--- src/rtl/ex_div_unit.sv ---
// EX-stage iterative radix-2 restoring divider for RV32M DIV/DIVU/REM/REMU.
// Stalls the front end via o_busy and returns one registered result per op.
module ex_div_unit #(
  parameter int XLEN      = 32,
  parameter bit EARLY_OUT = 1'b1
) (
  input  logic            i_clk,
  input  logic            i_rst_n,
  input  logic            i_flush,
  input  logic            i_start,
  input  logic [2:0]      i_funct3,
  input  logic [XLEN-1:0] i_rs1_data,
  input  logic [XLEN-1:0] i_rs2_data,
  input  logic [4:0]      i_rd_addr,
  output logic            o_busy,
  output logic            o_done,
  output logic [XLEN-1:0] o_result,
  output logic [4:0]      o_rd_addr
);

  localparam int CW = $clog2(XLEN);

  typedef enum logic [1:0] {
    IDLE,
    CALC,
    DONE
  } state_t;

  state_t          state_q;
  logic [CW-1:0]   cnt_q;
  logic            rem_sel_q;
  logic [4:0]      rd_q;
  logic [XLEN-1:0] quo_q;
  logic [XLEN-1:0] rem_q;
  logic [XLEN-1:0] dvsr_q;
  logic [XLEN-1:0] a_raw_q;
  logic            neg_q_q;
  logic            neg_r_q;
  logic            dz_q;
  logic            ovf_q;

  function automatic logic [XLEN-1:0] spec_res(
    input logic            is_rem,
    input logic            dz,
    input logic [XLEN-1:0] a
  );
    if (dz) return is_rem ? a : '1;
    return is_rem ? '0 : a;
  endfunction

  logic            start_ok;
  logic            in_sgn;
  logic            a_neg;
  logic            b_neg;
  logic [XLEN-1:0] a_mag;
  logic [XLEN-1:0] b_mag;
  logic            in_dz;
  logic            in_ovf;
  logic [XLEN-1:0] in_res;

  assign start_ok = i_start & i_funct3[2];
  assign in_sgn   = ~i_funct3[0];
  assign a_neg    = in_sgn & i_rs1_data[XLEN-1];
  assign b_neg    = in_sgn & i_rs2_data[XLEN-1];
  assign a_mag    = a_neg ? -i_rs1_data : i_rs1_data;
  assign b_mag    = b_neg ? -i_rs2_data : i_rs2_data;
  assign in_dz    = (i_rs2_data == '0);
  assign in_ovf   = in_sgn
                  & (i_rs1_data == {1'b1, {(XLEN-1){1'b0}}})
                  & (i_rs2_data == '1);
  assign in_res   = spec_res(i_funct3[1], in_dz, i_rs1_data);

  // Stored remainder is always < divisor, so only the shifted value needs XLEN+1 bits.
  logic [XLEN:0]   rem_sh;
  logic            ge;
  logic [XLEN-1:0] rem_nx;
  logic [XLEN-1:0] quo_nx;
  logic [XLEN-1:0] fin_q;
  logic [XLEN-1:0] fin_r;
  logic [XLEN-1:0] fin;

  assign rem_sh = {rem_q, quo_q[XLEN-1]};
  assign ge     = rem_sh >= {1'b0, dvsr_q};
  assign rem_nx = ge ? (rem_sh[XLEN-1:0] - dvsr_q) : rem_sh[XLEN-1:0];
  assign quo_nx = {quo_q[XLEN-2:0], ge};
  assign fin_q  = neg_q_q ? -quo_nx : quo_nx;
  assign fin_r  = neg_r_q ? -rem_nx : rem_nx;
  assign fin    = (dz_q | ovf_q) ? spec_res(rem_sel_q, dz_q, a_raw_q)
                : (rem_sel_q ? fin_r : fin_q);

  assign o_busy = ((state_q == IDLE) & start_ok & ~i_flush)
                | (state_q == CALC);

  always_ff @(posedge i_clk or negedge i_rst_n) begin
    if (!i_rst_n) begin
      state_q   <= IDLE;
      cnt_q     <= '0;
      rem_sel_q <= 1'b0;
      rd_q      <= '0;
      quo_q     <= '0;
      rem_q     <= '0;
      dvsr_q    <= '0;
      a_raw_q   <= '0;
      neg_q_q   <= 1'b0;
      neg_r_q   <= 1'b0;
      dz_q      <= 1'b0;
      ovf_q     <= 1'b0;
      o_done    <= 1'b0;
      o_result  <= '0;
      o_rd_addr <= '0;
    end else if (i_flush) begin
      state_q <= IDLE;
      o_done  <= 1'b0;
    end else begin
      unique case (state_q)
        IDLE: begin
          o_done <= 1'b0;
          if (start_ok) begin
            rem_sel_q <= i_funct3[1];
            rd_q      <= i_rd_addr;
            quo_q     <= a_mag;
            rem_q     <= '0;
            dvsr_q    <= b_mag;
            a_raw_q   <= i_rs1_data;
            neg_q_q   <= a_neg ^ b_neg;
            neg_r_q   <= a_neg;
            dz_q      <= in_dz;
            ovf_q     <= in_ovf;
            if (EARLY_OUT && (in_dz || in_ovf)) begin
              state_q   <= DONE;
              o_done    <= 1'b1;
              o_result  <= in_res;
              o_rd_addr <= i_rd_addr;
            end else begin
              state_q <= CALC;
              cnt_q   <= CW'(XLEN - 1);
            end
          end
        end
        CALC: begin
          rem_q <= rem_nx;
          quo_q <= quo_nx;
          cnt_q <= cnt_q - 1'b1;
          if (cnt_q == '0) begin
            state_q   <= DONE;
            o_done    <= 1'b1;
            o_result  <= fin;
            o_rd_addr <= rd_q;
          end
        end
        DONE: begin
          state_q <= IDLE;
          o_done  <= 1'b0;
        end
        default: state_q <= IDLE;
      endcase
    end
  end

endmodule

--- config.mk ---
export PLATFORM = asap7
export DESIGN_NAME = ex_div_unit
export DESIGN_NICKNAME = d
export VERILOG_FILES = /design/src/rtl/ex_div_unit.sv
export SDC_FILE = /design/constraint.sdc
export NUM_CORES = 1
export LEC_CHECK = 0
export BUFFER_PORTS_ARGS = -buffer_cell BUFx2_ASAP7_75t_R
export CORE_MARGIN = 0.5
export CORE_UTILIZATION = 39
export CORNER = BC
export DETAILED_ROUTE_END_ITERATION = 6
export GPL_ROUTABILITY_DRIVEN = 0
export SLEW_MARGIN = 10
export SYNTH_ARGS = -nofsm -noshare
export SYNTH_HDL_FRONTEND = slang
export SYNTH_SLANG_ARGS = --single-unit
--- constraint.sdc ---
# times in ps, capacitances in fF
create_clock -name i_clk -period 1220 [get_ports i_clk]
set_input_delay 244 -clock i_clk [delete_from_list [all_inputs] [get_ports i_clk]]
set_output_delay 244 -clock i_clk [all_outputs]
set_load 2 [all_outputs]
--- asap7_excerpts/config.mk ---
# From asap7/config.mk (excerpt)
# A value set with ?= is a default, which the design's own settings replace.
export DONT_USE_CELLS          = *x1p*_ASAP7* *xp*_ASAP7*
export DONT_USE_CELLS          += SDF* ICG*
export MIN_ROUTING_LAYER       ?= M2
export MIN_CLK_ROUTING_LAYER   ?= M4
export MAX_ROUTING_LAYER       ?= M7
--- asap7_excerpts/tech.lef ---
# From asap7/lef/asap7_tech_1x_201209.lef (excerpt)
LAYER M2
  TYPE ROUTING ;
  DIRECTION HORIZONTAL ;
  WIDTH 0.018 ;
  PITCH 0.045 0.036 ;
END M2
LAYER M3
  TYPE ROUTING ;
  DIRECTION VERTICAL ;
  PITCH 0.036 ;
  WIDTH 0.018 ;
END M3
LAYER M4
  TYPE ROUTING ;
  DIRECTION HORIZONTAL ;
  PITCH 0.048 ;
  WIDTH 0.024 ;
END M4
LAYER M5
  TYPE ROUTING ;
  DIRECTION VERTICAL ;
  PITCH 0.048 ;
  WIDTH 0.024 ;
END M5
LAYER M6
  TYPE ROUTING ;
  DIRECTION HORIZONTAL ;
  PITCH 0.064 ;
  WIDTH 0.032 ;
END M6
LAYER M7
  TYPE ROUTING ;
  DIRECTION VERTICAL ;
  PITCH 0.064 ;
  WIDTH 0.032 ;
  TYPE ROUTING ;
  DIRECTION VERTICAL ;
END M7
# From asap7/lef/asap7sc7p5t_28_R_1x_220121a.lef (excerpt)
SITE asap7sc7p5t
  CLASS CORE ;
  SIZE 0.054 BY 0.270 ;
END asap7sc7p5t
--- asap7_excerpts/setRC.tcl ---
# From asap7/setRC.tcl (excerpt)
# Resistance in kohm and capacitance in fF, per um of wire. Final timing uses extracted values instead.
set_layer_rc -layer M2 -resistance 4.62311E-02 -capacitance 1.84542E-01
set_layer_rc -layer M3 -resistance 3.63251E-02 -capacitance 1.53955E-01
set_layer_rc -layer M4 -resistance 2.03083E-02 -capacitance 1.89434E-01
set_layer_rc -layer M5 -resistance 1.93005E-02 -capacitance 1.71593E-01
set_layer_rc -layer M6 -resistance 1.18619E-02 -capacitance 1.76146E-01
set_layer_rc -layer M7 -resistance 1.25311E-02 -capacitance 1.47030E-01
set_wire_rc -signal -resistance 3.23151E-02 -capacitance 1.73323E-01
set_wire_rc -clock -resistance 5.13971E-02 -capacitance 1.44549E-01
--- asap7_excerpts/cells.lib ---
/* An excerpt, not the whole library; the values are those that the flow read. It holds, for a
   selection of cell families, the type with the most total area after synthesis of the first run.
   Some cells of the worst setup path after layout of the first run are included. Delay tables are
   given for some arcs of that path. All files have the units and conditions of the first. Other
   cells, attributes and tables are omitted. */
/* asap7/lib/NLDM/asap7sc7p5t_AO_RVT_FF_nldm_211120.lib.gz */
library (asap7sc7p5t_AO_RVT_FF_nldm_211120) {
  delay_model : table_lookup;
  capacitive_load_unit (1,ff);
  leakage_power_unit : "1pW";
  time_unit : "1ps";
  voltage_unit : "1V";
  input_threshold_pct_fall : 50;
  input_threshold_pct_rise : 50;
  nom_temperature : 0;
  nom_voltage : 0.77;
  output_threshold_pct_fall : 50;
  output_threshold_pct_rise : 50;
  slew_lower_threshold_pct_fall : 10;
  slew_lower_threshold_pct_rise : 10;
  slew_upper_threshold_pct_fall : 90;
  slew_upper_threshold_pct_rise : 90;
  operating_conditions (PVT_0P77V_0C) {
    process : 1;
    temperature : 0;
    voltage : 0.77;
  }
  cell (AO21x1_ASAP7_75t_R) {
    area : 0.08748;
    leakage_power () {
      value : 82.0151;
    }
    pin (Y) {
      direction : output;
      function : "(A1 * A2) + (B)";
      max_capacitance : 46.08;
    }
    pin (A1) {
      direction : input;
      capacitance : 0.620008;
      rise_capacitance : 0.620008;
      fall_capacitance : 0.611597;
    }
    pin (A2) {
      direction : input;
      capacitance : 0.634173;
      rise_capacitance : 0.634173;
      fall_capacitance : 0.634001;
    }
    pin (B) {
      direction : input;
      capacitance : 0.634463;
      rise_capacitance : 0.626818;
      fall_capacitance : 0.634463;
    }
  }
}
/* asap7/lib/NLDM/asap7sc7p5t_OA_RVT_FF_nldm_211120.lib.gz */
library (asap7sc7p5t_OA_RVT_FF_nldm_211120) {
  cell (OA21x2_ASAP7_75t_R) {
    area : 0.10206;
    leakage_power () {
      value : 118.393;
    }
    pin (Y) {
      direction : output;
      function : "(A1 * B) + (A2 * B)";
      max_capacitance : 92.16;
    }
    pin (A1) {
      direction : input;
      capacitance : 0.618357;
      rise_capacitance : 0.61012;
      fall_capacitance : 0.618357;
    }
    pin (A2) {
      direction : input;
      capacitance : 0.64849;
      rise_capacitance : 0.64849;
      fall_capacitance : 0.648421;
    }
    pin (B) {
      direction : input;
      capacitance : 0.636321;
      rise_capacitance : 0.636321;
      fall_capacitance : 0.629252;
    }
  }
}
/* asap7/lib/NLDM/asap7sc7p5t_SIMPLE_RVT_FF_nldm_211120.lib.gz */
library (asap7sc7p5t_SIMPLE_RVT_FF_nldm_250407) {
  lu_table_template (delay_template_7x7) {
    variable_1 : input_net_transition;
    variable_2 : total_output_net_capacitance;
  }
  cell (NOR3x2_ASAP7_75t_R) {
    area : 0.2916;
    pin (Y) {
      direction : output;
      function : "(!A * !B * !C)";
      max_capacitance : 92.16;
      timing () {
        related_pin : "C";
        timing_sense : negative_unate;
        timing_type : combinational;
        cell_rise (delay_template_7x7) {
          index_1 ("5, 10, 20, 40, 80, 160, 320");
          index_2 ("1.44, 2.88, 5.76, 11.52, 23.04, 46.08, 92.16");
          values ( \
            "8.90912, 10.8727, 14.7083, 22.2932, 37.3623, 67.4678, 127.706", \
            "10.0331, 12.021, 15.8721, 23.4658, 38.5677, 68.6915, 128.908", \
            "11.5413, 13.7232, 17.7816, 25.4074, 40.5138, 70.6663, 130.866", \
            "13.4497, 15.9277, 20.4299, 28.6732, 43.9732, 74.152, 134.35", \
            "15.4917, 18.5789, 23.9819, 33.3445, 50.0447, 80.765, 141.085", \
            "16.8707, 21.0823, 28.1205, 39.6105, 58.8227, 92.6151, 154.13", \
            "16.7907, 22.6413, 32.1761, 47.1273, 70.8799, 110.168, 178.092" \
          );
        }
      }
    }
    pin (A) {
      direction : input;
      capacitance : 2.90047;
      rise_capacitance : 2.90047;
      fall_capacitance : 2.88995;
    }
    pin (B) {
      direction : input;
      capacitance : 2.83544;
      rise_capacitance : 2.73629;
      fall_capacitance : 2.83544;
    }
    pin (C) {
      direction : input;
      capacitance : 2.63188;
      rise_capacitance : 2.52492;
      fall_capacitance : 2.63188;
    }
  }
  cell (OR3x2_ASAP7_75t_R) {
    area : 0.10206;
    pin (Y) {
      direction : output;
      function : "(A) + (B) + (C)";
      max_capacitance : 92.16;
      timing () {
        related_pin : "B";
        timing_sense : positive_unate;
        timing_type : combinational;
        cell_fall (delay_template_7x7) {
          index_1 ("5, 10, 20, 40, 80, 160, 320");
          index_2 ("1.44, 2.88, 5.76, 11.52, 23.04, 46.08, 92.16");
          values ( \
            "23.9023, 26.8267, 31.5432, 39.4717, 53.6361, 80.7003, 134.334", \
            "24.965, 27.8852, 32.607, 40.5387, 54.7085, 81.7863, 135.418", \
            "27.2098, 30.1221, 34.8466, 42.7785, 56.9524, 84.0419, 137.67", \
            "31.377, 34.3458, 39.1263, 47.0778, 61.2802, 88.3873, 141.991", \
            "37.87, 40.9262, 45.8467, 53.9963, 68.4202, 95.6369, 149.232", \
            "48.1023, 51.3454, 56.4928, 64.7899, 79.3269, 106.657, 160.408", \
            "64.4479, 68.0027, 73.5497, 82.2485, 97.0238, 124.364, 178.1" \
          );
        }
      }
    }
    pin (A) {
      direction : input;
      capacitance : 0.654571;
      rise_capacitance : 0.654571;
      fall_capacitance : 0.653536;
    }
    pin (B) {
      direction : input;
      capacitance : 0.613134;
      rise_capacitance : 0.601292;
      fall_capacitance : 0.613134;
    }
    pin (C) {
      direction : input;
      capacitance : 0.643408;
      rise_capacitance : 0.630368;
      fall_capacitance : 0.643408;
    }
  }
  cell (XNOR2x2_ASAP7_75t_R) {
    area : 0.16038;
    cell_leakage_power : 154.365;
    leakage_power () {
      value : 154.365;
    }
    pin (Y) {
      direction : output;
      function : "(A * B) + (!A * !B)";
      max_capacitance : 92.16;
    }
    pin (A) {
      direction : input;
      capacitance : 1.08224;
      rise_capacitance : 1.07583;
      fall_capacitance : 1.08224;
    }
    pin (B) {
      direction : input;
      capacitance : 1.01434;
      rise_capacitance : 1.01434;
      fall_capacitance : 0.918217;
    }
  }
}
/* asap7/lib/NLDM/asap7sc7p5t_SEQ_RVT_FF_nldm_220123.lib */
library (asap7sc7p5t_SEQ_RVT_FF_nldm_220123) {
  cell (DFFASRHQNx1_ASAP7_75t_R) {
    area : 0.37908;
    leakage_power () {
      value : 190.671;
    }
    pin (QN) {
      direction : output;
      function : "IQN";
      max_capacitance : 46.08;
    }
    pin (CLK) {
      direction : input;
      capacitance : 0.503152;
      rise_capacitance : 0.503152;
      fall_capacitance : 0.502958;
    }
    pin (D) {
      direction : input;
      capacitance : 0.623429;
      rise_capacitance : 0.623429;
      fall_capacitance : 0.620511;
    }
    pin (RESETN) {
      direction : input;
      capacitance : 0.802909;
      rise_capacitance : 0.802909;
      fall_capacitance : 0.800303;
    }
    pin (SETN) {
      direction : input;
      capacitance : 1.16446;
      rise_capacitance : 1.16211;
      fall_capacitance : 1.16446;
    }
    ff (IQN,IQNN) {
      clear : "!SETN";
      clocked_on : "CLK";
      next_state : "!D";
      preset : "!RESETN";
    }
  }
}
### Use of the excerpt's cells after synthesis of the first run

Cells by type:

| library cell | number | area (µm²) |
|---|---|---|
| DFFASRHQNx1 | 183 | 69.372 |
| XNOR2x2 | 130 | 20.849 |
| AO21x1 | 189 | 16.534 |
| OA21x2 | 145 | 14.799 |
| OR3x2 | 3 | 0.306 |
| NOR3x2 | 1 | 0.292 |
| other types (43) | 1185 | 119.060 |
| all cells | 1836 | 241.212 |

### Cell delays on the worst setup path of the routed design of the first run

Loads are pin plus wire capacitance. Wire resistance can move a delay away from a plain table lookup.

| start of the path | value |
|---|---|
| path kind | input port to flip-flop |
| arrival at the input port | 244.0 ps |

Arcs:

| library cell | arc | edge in and out | wire delay to the input (ps) | input slew (ps) | output load (fF) | arc delay (ps) |
|---|---|---|---|---|---|---|
| BUFx2 | A->Y | fall->fall | 0.0 | 0.1 | 5.66 | 17.2 |
| OR5x1 | B->Y | fall->fall | 1.0 | 18.3 | 2.90 | 38.6 |
| OR4x1 | D->Y | fall->fall | 0.2 | 23.1 | 3.58 | 37.4 |
| OR5x1 | E->Y | fall->fall | 0.6 | 25.3 | 3.26 | 43.8 |
| OR3x1 | B->Y | fall->fall | 0.2 | 25.1 | 3.32 | 31.2 |
| OR5x1 | E->Y | fall->fall | 0.3 | 22.1 | 4.07 | 45.8 |
| OR3x2 | B->Y | fall->fall | 0.1 | 29.6 | 6.33 | 37.5 |
| OR4x2 | D->Y | fall->fall | 0.5 | 23.3 | 6.20 | 42.9 |
| NOR3x2 | C->Y | fall->rise | 1.6 | 26.2 | 3.37 | 15.0 |
| OR3x2 | B->Y | rise->rise | 0.4 | 20.0 | 3.94 | 19.8 |
| NAND3x2 | A->Y | rise->fall | 0.4 | 15.4 | 0.84 | 6.6 |
| BUFx3 | A->Y | fall->fall | 0.1 | 9.5 | 43.33 | 25.1 |
| INVx3 | A->Y | fall->rise | 37.2 | 138.0 | 40.56 | 74.8 |
| OA21x2 | B->Y | rise->rise | 6.5 | 124.8 | 1.30 | 28.4 |
| AND2x2 | B->Y | rise->rise | 0.1 | 11.6 | 0.77 | 15.3 |
| AND4x1 | D->Y | rise->rise | 0.0 | 7.3 | 0.74 | 21.9 |
| AO221x2 | C->Y | rise->rise | 0.1 | 10.4 | 0.67 | 16.2 |

| end of the path | value |
|---|---|
| arrival | 810.8 ps |
| required time | 1264.6 ps |
| setup slack | 453.8 ps |

==> impl_metrics.py, run 1 <==
metrics = {
    "pwr": {
        "vdd_drop_max_v": 0.00261,
        "clockPowerShare": 0.127,
        "p_int_mw": 1.16,
        "finalPower_mw": 2.00,
        "seq_power_share": 0.254,
        "p_leak_nw": 156,
        "p_comb_frac": 0.620,
        "power_density_mw_per_mm2": 7600,
        "switchingPower_mw": 0.839,
        "switching_share": 0.420,
    },
    "die": {
        "initial_core_util": 0.396,
        "pin_count": 115,
        "coreArea_sq_um": 609,
        "die_h_um": 25.9,
        "fp.dieArea_sq_um": 669,
        "die_x_um": 25.9,
        "rows": 91,
    },
    "route": {
        "routed_via_density": 8.56,
        "finalWirelength_um": 6500,
        "drt_iter0_markers": 469,
        "wl_per_cell_um": 2.91,
        "ant_nets": 0,
        "drtPass1Iterations": 4,
        "route.vias.total": 19100,
        "drc": 0,
    },
    "final_layout": {
        "final_cell_mix": "AO21x1 (189), DFFASRHQNx1 (183), TIEHIx1 (183), OA21x2 (145), XNOR2x2 (130)",
        "utilization": 0.432,
        "areaGrowthSynthToFinish_pct": 8.98,
        "fillers": 3106,
        "diodes": 0,
        "final_nets": 2117,
        "final_common_cell": "AO21x1",
        "drive_gt1_frac": 0.390,
    },
    "cts": {
        "cts_buffers": 17,
        "clk_latency_ps": 65,
        "cts_sinks": 183,
        "clockBufferDepth": 2,
        "clk_pin_slew_ps": 11,
        "postCtsHoldBufs": 0,
        "cts_tree": "built",
        "cts-root-buf": "BUFx8",
        "post_cts_resized": 0,
        "htreeDepth": 4,
        "postCtsSetupBuffers": 0,
    },
    "critical_path": {
        "worst_path_max_delay_cell": "INVx3",
        "crit_family": "simple AND/OR/NAND/NOR gates",
        "cpMostUsedCell": "OR5x1",
        "cp.required_ps": 1265,
        "endpoint_kind": "flip-flop",
        "worstPathMaxFanout": 45,
        "path_cells": "BUFx2 -> OR5x1 -> OR4x1 -> OR5x1 -> OR3x1 -> OR5x1 -> OR3x2 -> OR4x2 -> NOR3x2 -> OR3x2 -> NAND3x2 -> BUFx3 -> INVx3 -> OA21x2 -> AND2x2 -> AND4x1 -> AO221x2",
        "max_stage_delay_ps": 75,
        "start_kind": "primary input",
        "crit_type": "in2reg",
        "cp.arrival_ps": 811,
        "path_buf_inv": 3,
    },
    "run_status": {
        "status": "completed",
    },
    "placement": {
        "portBuffers": 114,
        "dp_slack_ps": 414,
        "place_hpwl_um": 4790,
    },
    "sta": {
        "slew_violations": 0,
        "setup_violations": 0,
        "min_period_ps": 766,
        "fmax_ghz": 1.31,
        "fin_ws_ps": 454,
        "tns_ps": 0,
        "tightest_slew_ps": 229,
        "relSlewSlack": 0.285,
        "period_share": 0.628,
        "clock_skew_ps": 7.27,
        "rsz0062_at_grt": "false",
        "hold_violations": 0,
    },
    "global_routing": {
        "grt_max_degree": 117,
        "grtUsageTotal": 0.116,
        "grt_pass1_wl_um": 9600,
        "grt_pass1_vias": 16500,
        "grt-ovfl-total": 0,
    },
    "yosys": {
        "yosys_register_bits": 183,
        "syn_avg_cell_area_sq_um": 0.131,
        "synth_ff_type": "DFFASRHQNx1",
        "syn_area_sq_um": 241,
        "ys_top_cells_by_area": "DFFASRHQNx1 (29%), XNOR2x2 (8.6%), AO21x1 (6.9%), OA21x2 (6.1%), OA211x2 (4.8%)",
        "yosys.cell_types.count": 49,
        "synthArstFlopShare": 1.00,
        "synthCells": 1836,
        "synth_top_area_cell": "DFFASRHQNx1",
        "yosys.area.top_type_share": 0.288,
        "yosysWarnings": 1,
        "ys_seq_area_frac": 0.288,
    },
    "hold_path": {
        "min_path_type": "reg2reg",
    },
    "job": {
        "maxCapViolCount": 0,
    },
}
worst reg2reg max path: stages (launching register included):
cell and delay [ps]:
DFFASRHQNx1 71, XNOR2x2 35, AND4x1 31, AND4x1 33, AND5x1 34, OR3x1 18, NOR2x1 59, NAND2x1 117
AND4x1 53, OA222x2 35, AO21x1 19, AND4x1 24, XNOR2x2 28, OR3x1 23, AOI221x1 12
path summary, 6_finish.rpt:
check / slack (ps) / cells after the start / from / to
min in group asynchronous: 195 / 1 / i_rst_n / a_raw_q[4]
worst max register to register: 612 / 14 / dvsr_q[14] / o_result[31]
max in group asynchronous: 850 / 3 / i_rst_n / rem_q[24]
worst max-delay path: 454 / 17 / i_rs2_data[0] / o_result[29]
worst min register to register: 39 / 1 / o_result[7] / o_result[7]
worst min-delay path: 39 / 1 / o_result[7] / o_result[7]
cells by family after synthesis:
group           synth area share
simple gates               0.223
fa+ha+maj                0.00629
buf+inv                   0.0577
compound gates             0.311
other cells             0.000181
flops                      0.288
xor+xnor                   0.115
registers in the layout (all words and copies together), names as in the netlist:
register	cells
neg_q_q	1
o_done	1
a_raw_q	32
quo_q	32
o_rd_addr	5
dvsr_q	32
o_result	32
dz_q	1
rem_q	32
rd_q	5
cnt_q	5
rem_sel_q	1
ovf_q	1
state_q	2
neg_r_q	1
stage by stage:
step | area, sq um | instances | hold WS [ps]
final | 263 | 2234 | 38.9
after global routing | 263 | 2234 | 40.6
after CTS | 262 | 2232 | 39.2
after detailed placement | 255 | 2201 | 39.0
after global placement | 255 | 2201 | 38.8
after floorplan | 249 | 2018 | 36.9
metal layers:
metal | track usage | routed length [um]
M2 | 0.290 | 2590
M3 | 0.223 | 3130
M4 | 0.0287 | 653
M5 | 0.0245 | 122
M6 | 0 | 0
M7 | 0 | 0
layout make-up:
class | instances | area [sq um] | area share
Clock buffer | 20 | 5.95 | 0.0226
Clock inverter | 11 | 1.68 | 0.00638
Inverter | 108 | 4.75 | 0.0181
Multi-Input combinational cell | 1421 | 158 | 0.601
Sequential cell | 183 | 69.4 | 0.264
Tap cell | 182 | 5.31 | 0.0202
Tie cell | 183 | 8.00 | 0.0305
Timing Repair Buffer | 126 | 9.74 | 0.0371
power by group through the flow:
stage	Combinational (mW)	Sequential [mW]	Clock, mW
floorplan	1.11	0.453	0
global placement	1.22	0.509	0
detailed placement	1.23	0.511	0
CTS	1.23	0.507	0.256
global route	1.28	0.515	0.264
finish	1.24	0.507	0.253
synthesized netlist by cell type (66+ instances only):
master / n
AO21x1: 189
DFFASRHQNx1: 183
OA21x2: 145
XNOR2x2: 130
BUFx2: 115
INVx1: 107
AND2x2: 102
OA211x2: 99
NAND2x1: 87
AND3x1: 85
OR2x2: 74
OR3x1: 66
Note: power is estimated with default switching activity, not from simulation.
==> run 2: changes to the inputs <==
==> constraint.sdc (replaced) <==
# times in ps, capacitances in fF
create_clock -name i_clk -period 670 [get_ports i_clk]
set_input_delay 134 -clock i_clk [delete_from_list [all_inputs] [get_ports i_clk]]
set_output_delay 134 -clock i_clk [all_outputs]
set_load 2 [all_outputs]
==> run 2 against run 1 <==
  * Clock-buffer cell count fell by 1
  * Via count rose by 0.31%
  * Non-clock buffer count rose by 4
  * Worst setup slack got worse by 340 ps
  * Clock skew fell by 0.49 ps
  * Combinational power rose by 83%
  * Worst hold slack got worse by 0.41 ps
  * Sequential cell count did not move
  * Die area did not move
  * Clock power rose by 84%
==> impl_metrics.py, run 2 (synthesized netlist as in run 1, its figures left out) <==
metrics = {
    "route": {
        "routed_via_density": 8.56,
        "drtPass1Iterations": 4,
        "wl_per_cell_um": 2.93,
        "route.vias.total": 19200,
        "drc": 0,
        "drt_iter0_markers": 514,
        "finalWirelength_um": 6550,
        "ant_nets": 0,
    },
    "critical_path": {
        "start_kind": "primary input",
        "path_buf_inv": 2,
        "cp.depth": 16,
        "worstRegToRegCells": 14,
        "path_cells": "BUFx2 -> OR5x1 -> OR4x1 -> OR5x1 -> OR3x1 -> OR5x1 -> OR3x2 -> OR4x2 -> NOR3x2 -> OR3x2 -> NAND3x2 -> BUFx6f -> AO21x1 -> AOI21x1 -> AO21x1 -> AO21x1",
        "max_stage_delay_ps": 46,
        "cp-startpoint": "i_rs2_data[0]",
        "cp.arrival_ps": 604,
        "cp.required_ps": 713,
        "r2r_setup_slack_ps": 121,
        "crit_type": "in2reg",
        "worst_path_max_delay_cell": "OR5x1",
        "timing.rr.start": "dvsr_q[14]",
        "crit_family": "simple AND/OR/NAND/NOR gates",
        "endpoint_kind": "flip-flop",
        "worstPathMaxFanout": 44,
    },
    "cts": {
        "postCtsHoldBufs": 0,
        "cts-root-buf": "BUFx8",
        "postCtsSetupBuffers": 0,
        "clockBufferDepth": 2,
        "cts_sinks": 183,
        "post_cts_resized": 0,
        "htreeDepth": 4,
        "cts_tree": "built",
        "clk_pin_slew_ps": 12,
        "clk_latency_ps": 65,
        "cts_buffers": 17,
    },
    "sta": {
        "min_period_ps": 561,
        "tightest_slew_ps": 272,
        "clock_skew_ps": 6.77,
        "hold_ws_ps": 38.5,
        "relSlewSlack": 0.151,
        "setup_violations": 0,
        "rsz0062_at_grt": "false",
        "slew_violations": 0,
        "fin_ws_ps": 109,
        "hold_violations": 0,
        "fmax_ghz": 1.78,
        "period_share": 0.837,
        "tns_ps": 0,
    },
    "die": {
        "initial_core_util": 0.396,
        "die_h_um": 25.9,
        "fp.dieArea_sq_um": 669,
        "die_x_um": 25.9,
        "coreArea_sq_um": 609,
        "rows": 91,
        "pin_count": 115,
    },
    "hold_path": {
        "holdPathStages": 1,
        "min_path_type": "reg2reg",
        "hp-start": "o_result[7]",
    },
    "final_layout": {
        "diodes": 0,
        "final_common_cell": "AO21x1",
        "drive_gt1_frac": 0.392,
        "areaGrowthSynthToFinish_pct": 9.59,
        "final_nets": 2121,
        "final_cell_mix": "AO21x1 (189), DFFASRHQNx1 (183), TIEHIx1 (183), OA21x2 (145), XNOR2x2 (130)",
        "fillers": 3055,
    },
    "global_routing": {
        "grt_max_degree": 96,
        "grt-ovfl-total": 0,
        "grtUsageTotal": 0.117,
        "grt_pass1_wl_um": 9690,
        "grt_pass1_vias": 16700,
    },
    "run_status": {
        "status": "completed",
    },
    "job": {
        "maxCapViolCount": 0,
    },
    "pwr": {
        "power_density_mw_per_mm2": 13800,
        "p_leak_nw": 157,
        "vdd_drop_max_v": 0.00402,
    },
    "placement": {
        "place_hpwl_um": 4930,
        "portBuffers": 114,
        "dp_slack_ps": 53.0,
    },
}
run 2: changes by cell type in the layout (fill, tap and decap cells not counted), sizes merged:
| cell | previous run | this run |
|---|---|---|
| BUF | 146 | 149 |
| CKINVDC | 3 | 8 |
| INV | 116 | 113 |
run 2: routing by layer:
| metal | routed length [um] | track usage |
|---|---|---|
| M5 | 113 | 0.0201 |
| M2 | 2600 | 0.296 |
| M4 | 778 | 0.0366 |
| M6 | 0 | 0 |
| M3 | 3060 | 0.221 |
| M7 | 0 | 0 |
run 2: final timing paths:
| path | endpoint |
|---|---|
| max | o_result[14] |
| min | o_result[7] |
| max reg2reg | o_result[9] |
| min reg2reg | o_result[7] |
| max in group asynchronous | rem_q[26] |
| min in group asynchronous | a_raw_q[8] |
run 2: layout make-up:
class / count / area [sq um] / area share
tap: 182 / 5.31 / 0.0201
sequential: 183 / 69.4 / 0.262
timing repair buffer: 130 / 10.0 / 0.0379
multi-input combinational: 1421 / 158 / 0.598
tie: 183 / 8.00 / 0.0303
inverter: 108 / 4.75 / 0.0180
clock inverter: 13 / 3.25 / 0.0123
clock buffer: 19 / 5.55 / 0.0210
run 2: through the flow:
stage | std cells | power (mW) | cell area [sq um] | util
after detailed placement | 2207 | 3.18 | 256 | 0.420
after floorplan | 2018 | 2.85 | 249 | -
after global routing | 2239 | 3.77 | 264 | 0.434
final | 2239 | 3.66 | 264 | 0.434
after global placement | 2207 | 3.17 | 256 | 0.420
after CTS | 2239 | 3.65 | 264 | 0.434
run 2: worst register-to-register path, delay by kind of cell, from the launching register on:
kind	cells	stage delay, ps
flops	1	70
compound gates	4	136
xor+xnor	3	94
simple gates	7	244
run 2: where the power goes:
group	internal (mW)	total (mW)	switching (mW)
sequential	0.650	0.919	0.269
clock	0.256	0.465	0.209
combinational	1.19	2.27	1.08
total	2.10	3.66	1.56
==> run 3: changes to the inputs <==
--- a/config.mk
+++ b/config.mk
@@ -5,6 +5,7 @@
 export SDC_FILE = /design/constraint.sdc
 export NUM_CORES = 1
 export LEC_CHECK = 0
+export ABC_AREA = 1
 export BUFFER_PORTS_ARGS = -buffer_cell BUFx2_ASAP7_75t_R
 export CORE_MARGIN = 0.5
 export CORE_UTILIZATION = 39
==> constraint.sdc (replaced) <==
# times in ps, capacitances in fF
create_clock -name i_clk -period 470 [get_ports i_clk]
set_input_delay 94 -clock i_clk [delete_from_list [all_inputs] [get_ports i_clk]]
set_output_delay 94 -clock i_clk [all_outputs]
set_load 2 [all_outputs]
==> run 3 against run 2 <==
  * Clock-buffer cell count grew 3
  * Worst hold slack lost 3.7 ps
  * Critical path depth grew 6
  * Critical path type is now reg2reg
==> impl_metrics.py, run 3 <==
metrics = {
    "yosys": {
        "syn_avg_cell_area_sq_um": 0.120,
        "yosys.area.top_type_share": 0.266,
        "yosys_register_bits": 183,
        "ys_seq_area_frac": 0.266,
        "yosysWarnings": 1,
        "yosysMostFrequentCell": "INVx1",
        "synthCells": 2173,
        "synth_common_cells": "INVx1 (272), NOR2x1 (260), NAND2x1 (247)",
        "ys_top_cells_by_area": "DFFASRHQNx1 (27%), OAI21x1 (9.9%), NOR2x1 (8.7%), NAND2x1 (8.3%), AO21x1 (8.1%)",
        "synth_ff_type": "DFFASRHQNx1",
        "yosys.cell_types.count": 43,
        "syn_area_sq_um": 261,
        "synth_top_area_cell": "DFFASRHQNx1",
        "synthArstFlopShare": 1.00,
    },
    "final_layout": {
        "areaGrowthSynthToFinish_pct": 10.6,
        "final_cell_mix": "INVx1 (271), NOR2x1 (259), NAND2x1 (247), AO21x1 (241), OAI21x1 (221)",
        "drive_gt1_frac": 0.209,
        "finish.instance_area_sq_um": 289,
        "final_nets": 2506,
        "final_common_cell": "INVx1",
        "diodes": 0,
        "utilization": 0.437,
    },
    "route": {
        "route.vias.total": 20100,
        "wl_m2_um": 2760,
        "route.m4.wl_um": 569,
        "routed_via_density": 7.50,
        "wl_m3_um": 3280,
        "drtPass1Iterations": 4,
        "drt_iter0_markers": 364,
        "wl_per_cell_um": 2.50,
        "drc": 0,
        "ant_nets": 0,
        "finalWirelength_um": 6700,
    },
    "cts": {
        "clockBufferDepth": 2,
        "cts-root-buf": "BUFx8",
        "cts_tree": "built",
        "cts_sinks": 183,
        "post_cts_resized": 0,
        "clk_latency_ps": 70,
        "postCtsHoldBufs": 0,
        "htreeDepth": 4,
        "cts_buffers": 17,
        "clk_pin_slew_ps": 14,
        "postCtsSetupBuffers": 0,
    },
    "placement": {
        "portBuffers": 114,
        "postPlaceCellArea_sq_um": 281,
        "place_hpwl_um": 5260,
    },
    "die": {
        "coreArea_sq_um": 662,
        "rows": 95,
        "die_h_um": 26.9,
        "initial_core_util": 0.395,
        "die_x_um": 26.9,
        "fp.dieArea_sq_um": 723,
        "pin_count": 115,
    },
    "critical_path": {
        "path_buf_inv": 4,
        "max_stage_delay_ps": 57,
        "crit_type": "reg2reg",
        "r2r_end": "o_result[27]",
        "cp.arrival_ps": 501,
        "worstPathMaxFanout": 11,
        "start_kind": "flip-flop",
        "r2r_setup_slack_ps": 23,
        "cp.required_ps": 524,
        "path_cells": "INVx1 -> NAND2x1 -> NAND2x2 -> NOR2x2 -> NAND2x2 -> NOR2x2 -> NAND2x1 -> INVx1 -> AOI21x1 -> NAND2x2 -> NOR2x2 -> BUFx6f -> NAND2x1 -> OAI21x1 -> NAND2x1 -> NOR2x1 -> NOR2x1 -> INVx1 -> AO21x1 -> NAND3x1 -> AOI21x1 -> OAI21x1",
        "timing.rr.start": "dvsr_q[20]",
        "worst_path_max_delay_cell": "DFFASRHQNx1",
        "endpoint_kind": "flip-flop",
        "cpMostUsedCell": "NAND2x1",
        "worstRegToRegCells": 22,
        "crit_family": "simple AND/OR/NAND/NOR gates",
    },
    "sta": {
        "tns_ps": 0,
        "min_period_ps": 447,
        "rsz0062_at_grt": "false",
        "period_share": 0.952,
        "hold_violations": 0,
        "tightest_slew_ps": 218,
        "slew_violations": 0,
        "clock_skew_ps": 16.6,
        "relSlewSlack": 0.318,
        "setup_violations": 0,
        "fmax_ghz": 2.24,
    },
    "global_routing": {
        "grt_max_degree": 64,
        "grt_pass1_wl_um": 10100,
        "grtUsageTotal": 0.111,
        "grt_pass1_vias": 17800,
        "grt-ovfl-total": 0,
    },
    "run_status": {
        "status": "completed",
    },
    "job": {
        "maxCapViolCount": 0,
    },
    "hold_path": {
        "min_path_type": "in2async",
    },
}
==> run 3: metal layers <==
layer / up-vias / share of wire / global-route usage
M7: - / 0 / 0
M6: 0 / 0 / 0
M5: 0 / 0.014 / 0.0169
M4: 97 / 0.085 / 0.0216
M3: 1157 / 0.49 / 0.222
M2: 11400 / 0.41 / 0.281
M1: 7474 / - / -
==> run 3: worst max path at each step <==
stage                         to  slack (ps)           from  cells past startpoint
floorplan            o_result[8]          61  i_rs2_data[3]                     14
global placement    o_result[28]         0.2  i_rs1_data[1]                     19
detailed placement  o_result[29]          -4  i_rs1_data[1]                     19
CTS                 o_result[21]          23     dvsr_q[20]                     22
global route        o_result[21]           7     dvsr_q[20]                     22
finish              o_result[27]          23     dvsr_q[20]                     22
==> run 3: metrics by stage <==
stage          std cells  hold slack (ps)  worst slack, ps
2_1_floorplan       2355             37.9             60.7
3_3_place_gp        2648             39.4            0.194
3_5_place_dp        2648             39.2            -4.02
4_1_cts             2679             36.5             22.6
5_1_grt             2679             32.5             6.56
6_report            2679             34.9             22.7
==> run 3: cell families (layout without fill, tap and decap cells) <==
| group | Yosys count | after routing | synth area share |
|---|---|---|---|
| xor gates and xnor gates | 131 | 131 | 0.0805 |
| DFF | 183 | 183 | 0.266 |
| and+or+nand+nor | 737 | 737 | 0.271 |
| other | 1 | 183 | 0.000167 |
| buffers and inverters | 394 | 480 | 0.0823 |
| adders and majority gates | 35 | 35 | 0.0179 |
| AOI/OAI and AO/OA | 692 | 692 | 0.283 |
==> run 3: layout make-up <==
type	instances	area, sq um
Clock inverter	9	1.56
Fill cell	3477	373
Inverter	282	12.5
Sequential cell	183	69.4
Timing Repair Buffer	167	13.7
Clock buffer	22	6.36
Tie cell	183	8.00
Multi-Input combinational cell	1595	171
Tap cell	238	6.94
==> run 3: worst register-to-register path, delay by kind of cell (launching register included) <==
kind / cells / stage delay (ps)
and+or+nand+nor: 13 / 230
AOI/OAI and AO/OA: 5 / 79
buffers and inverters: 4 / 69
DFF: 1 / 57
Power of run 3 is not shown: default switching activity piles up to over one toggle a cycle in this logic, so the estimate is an artifact.
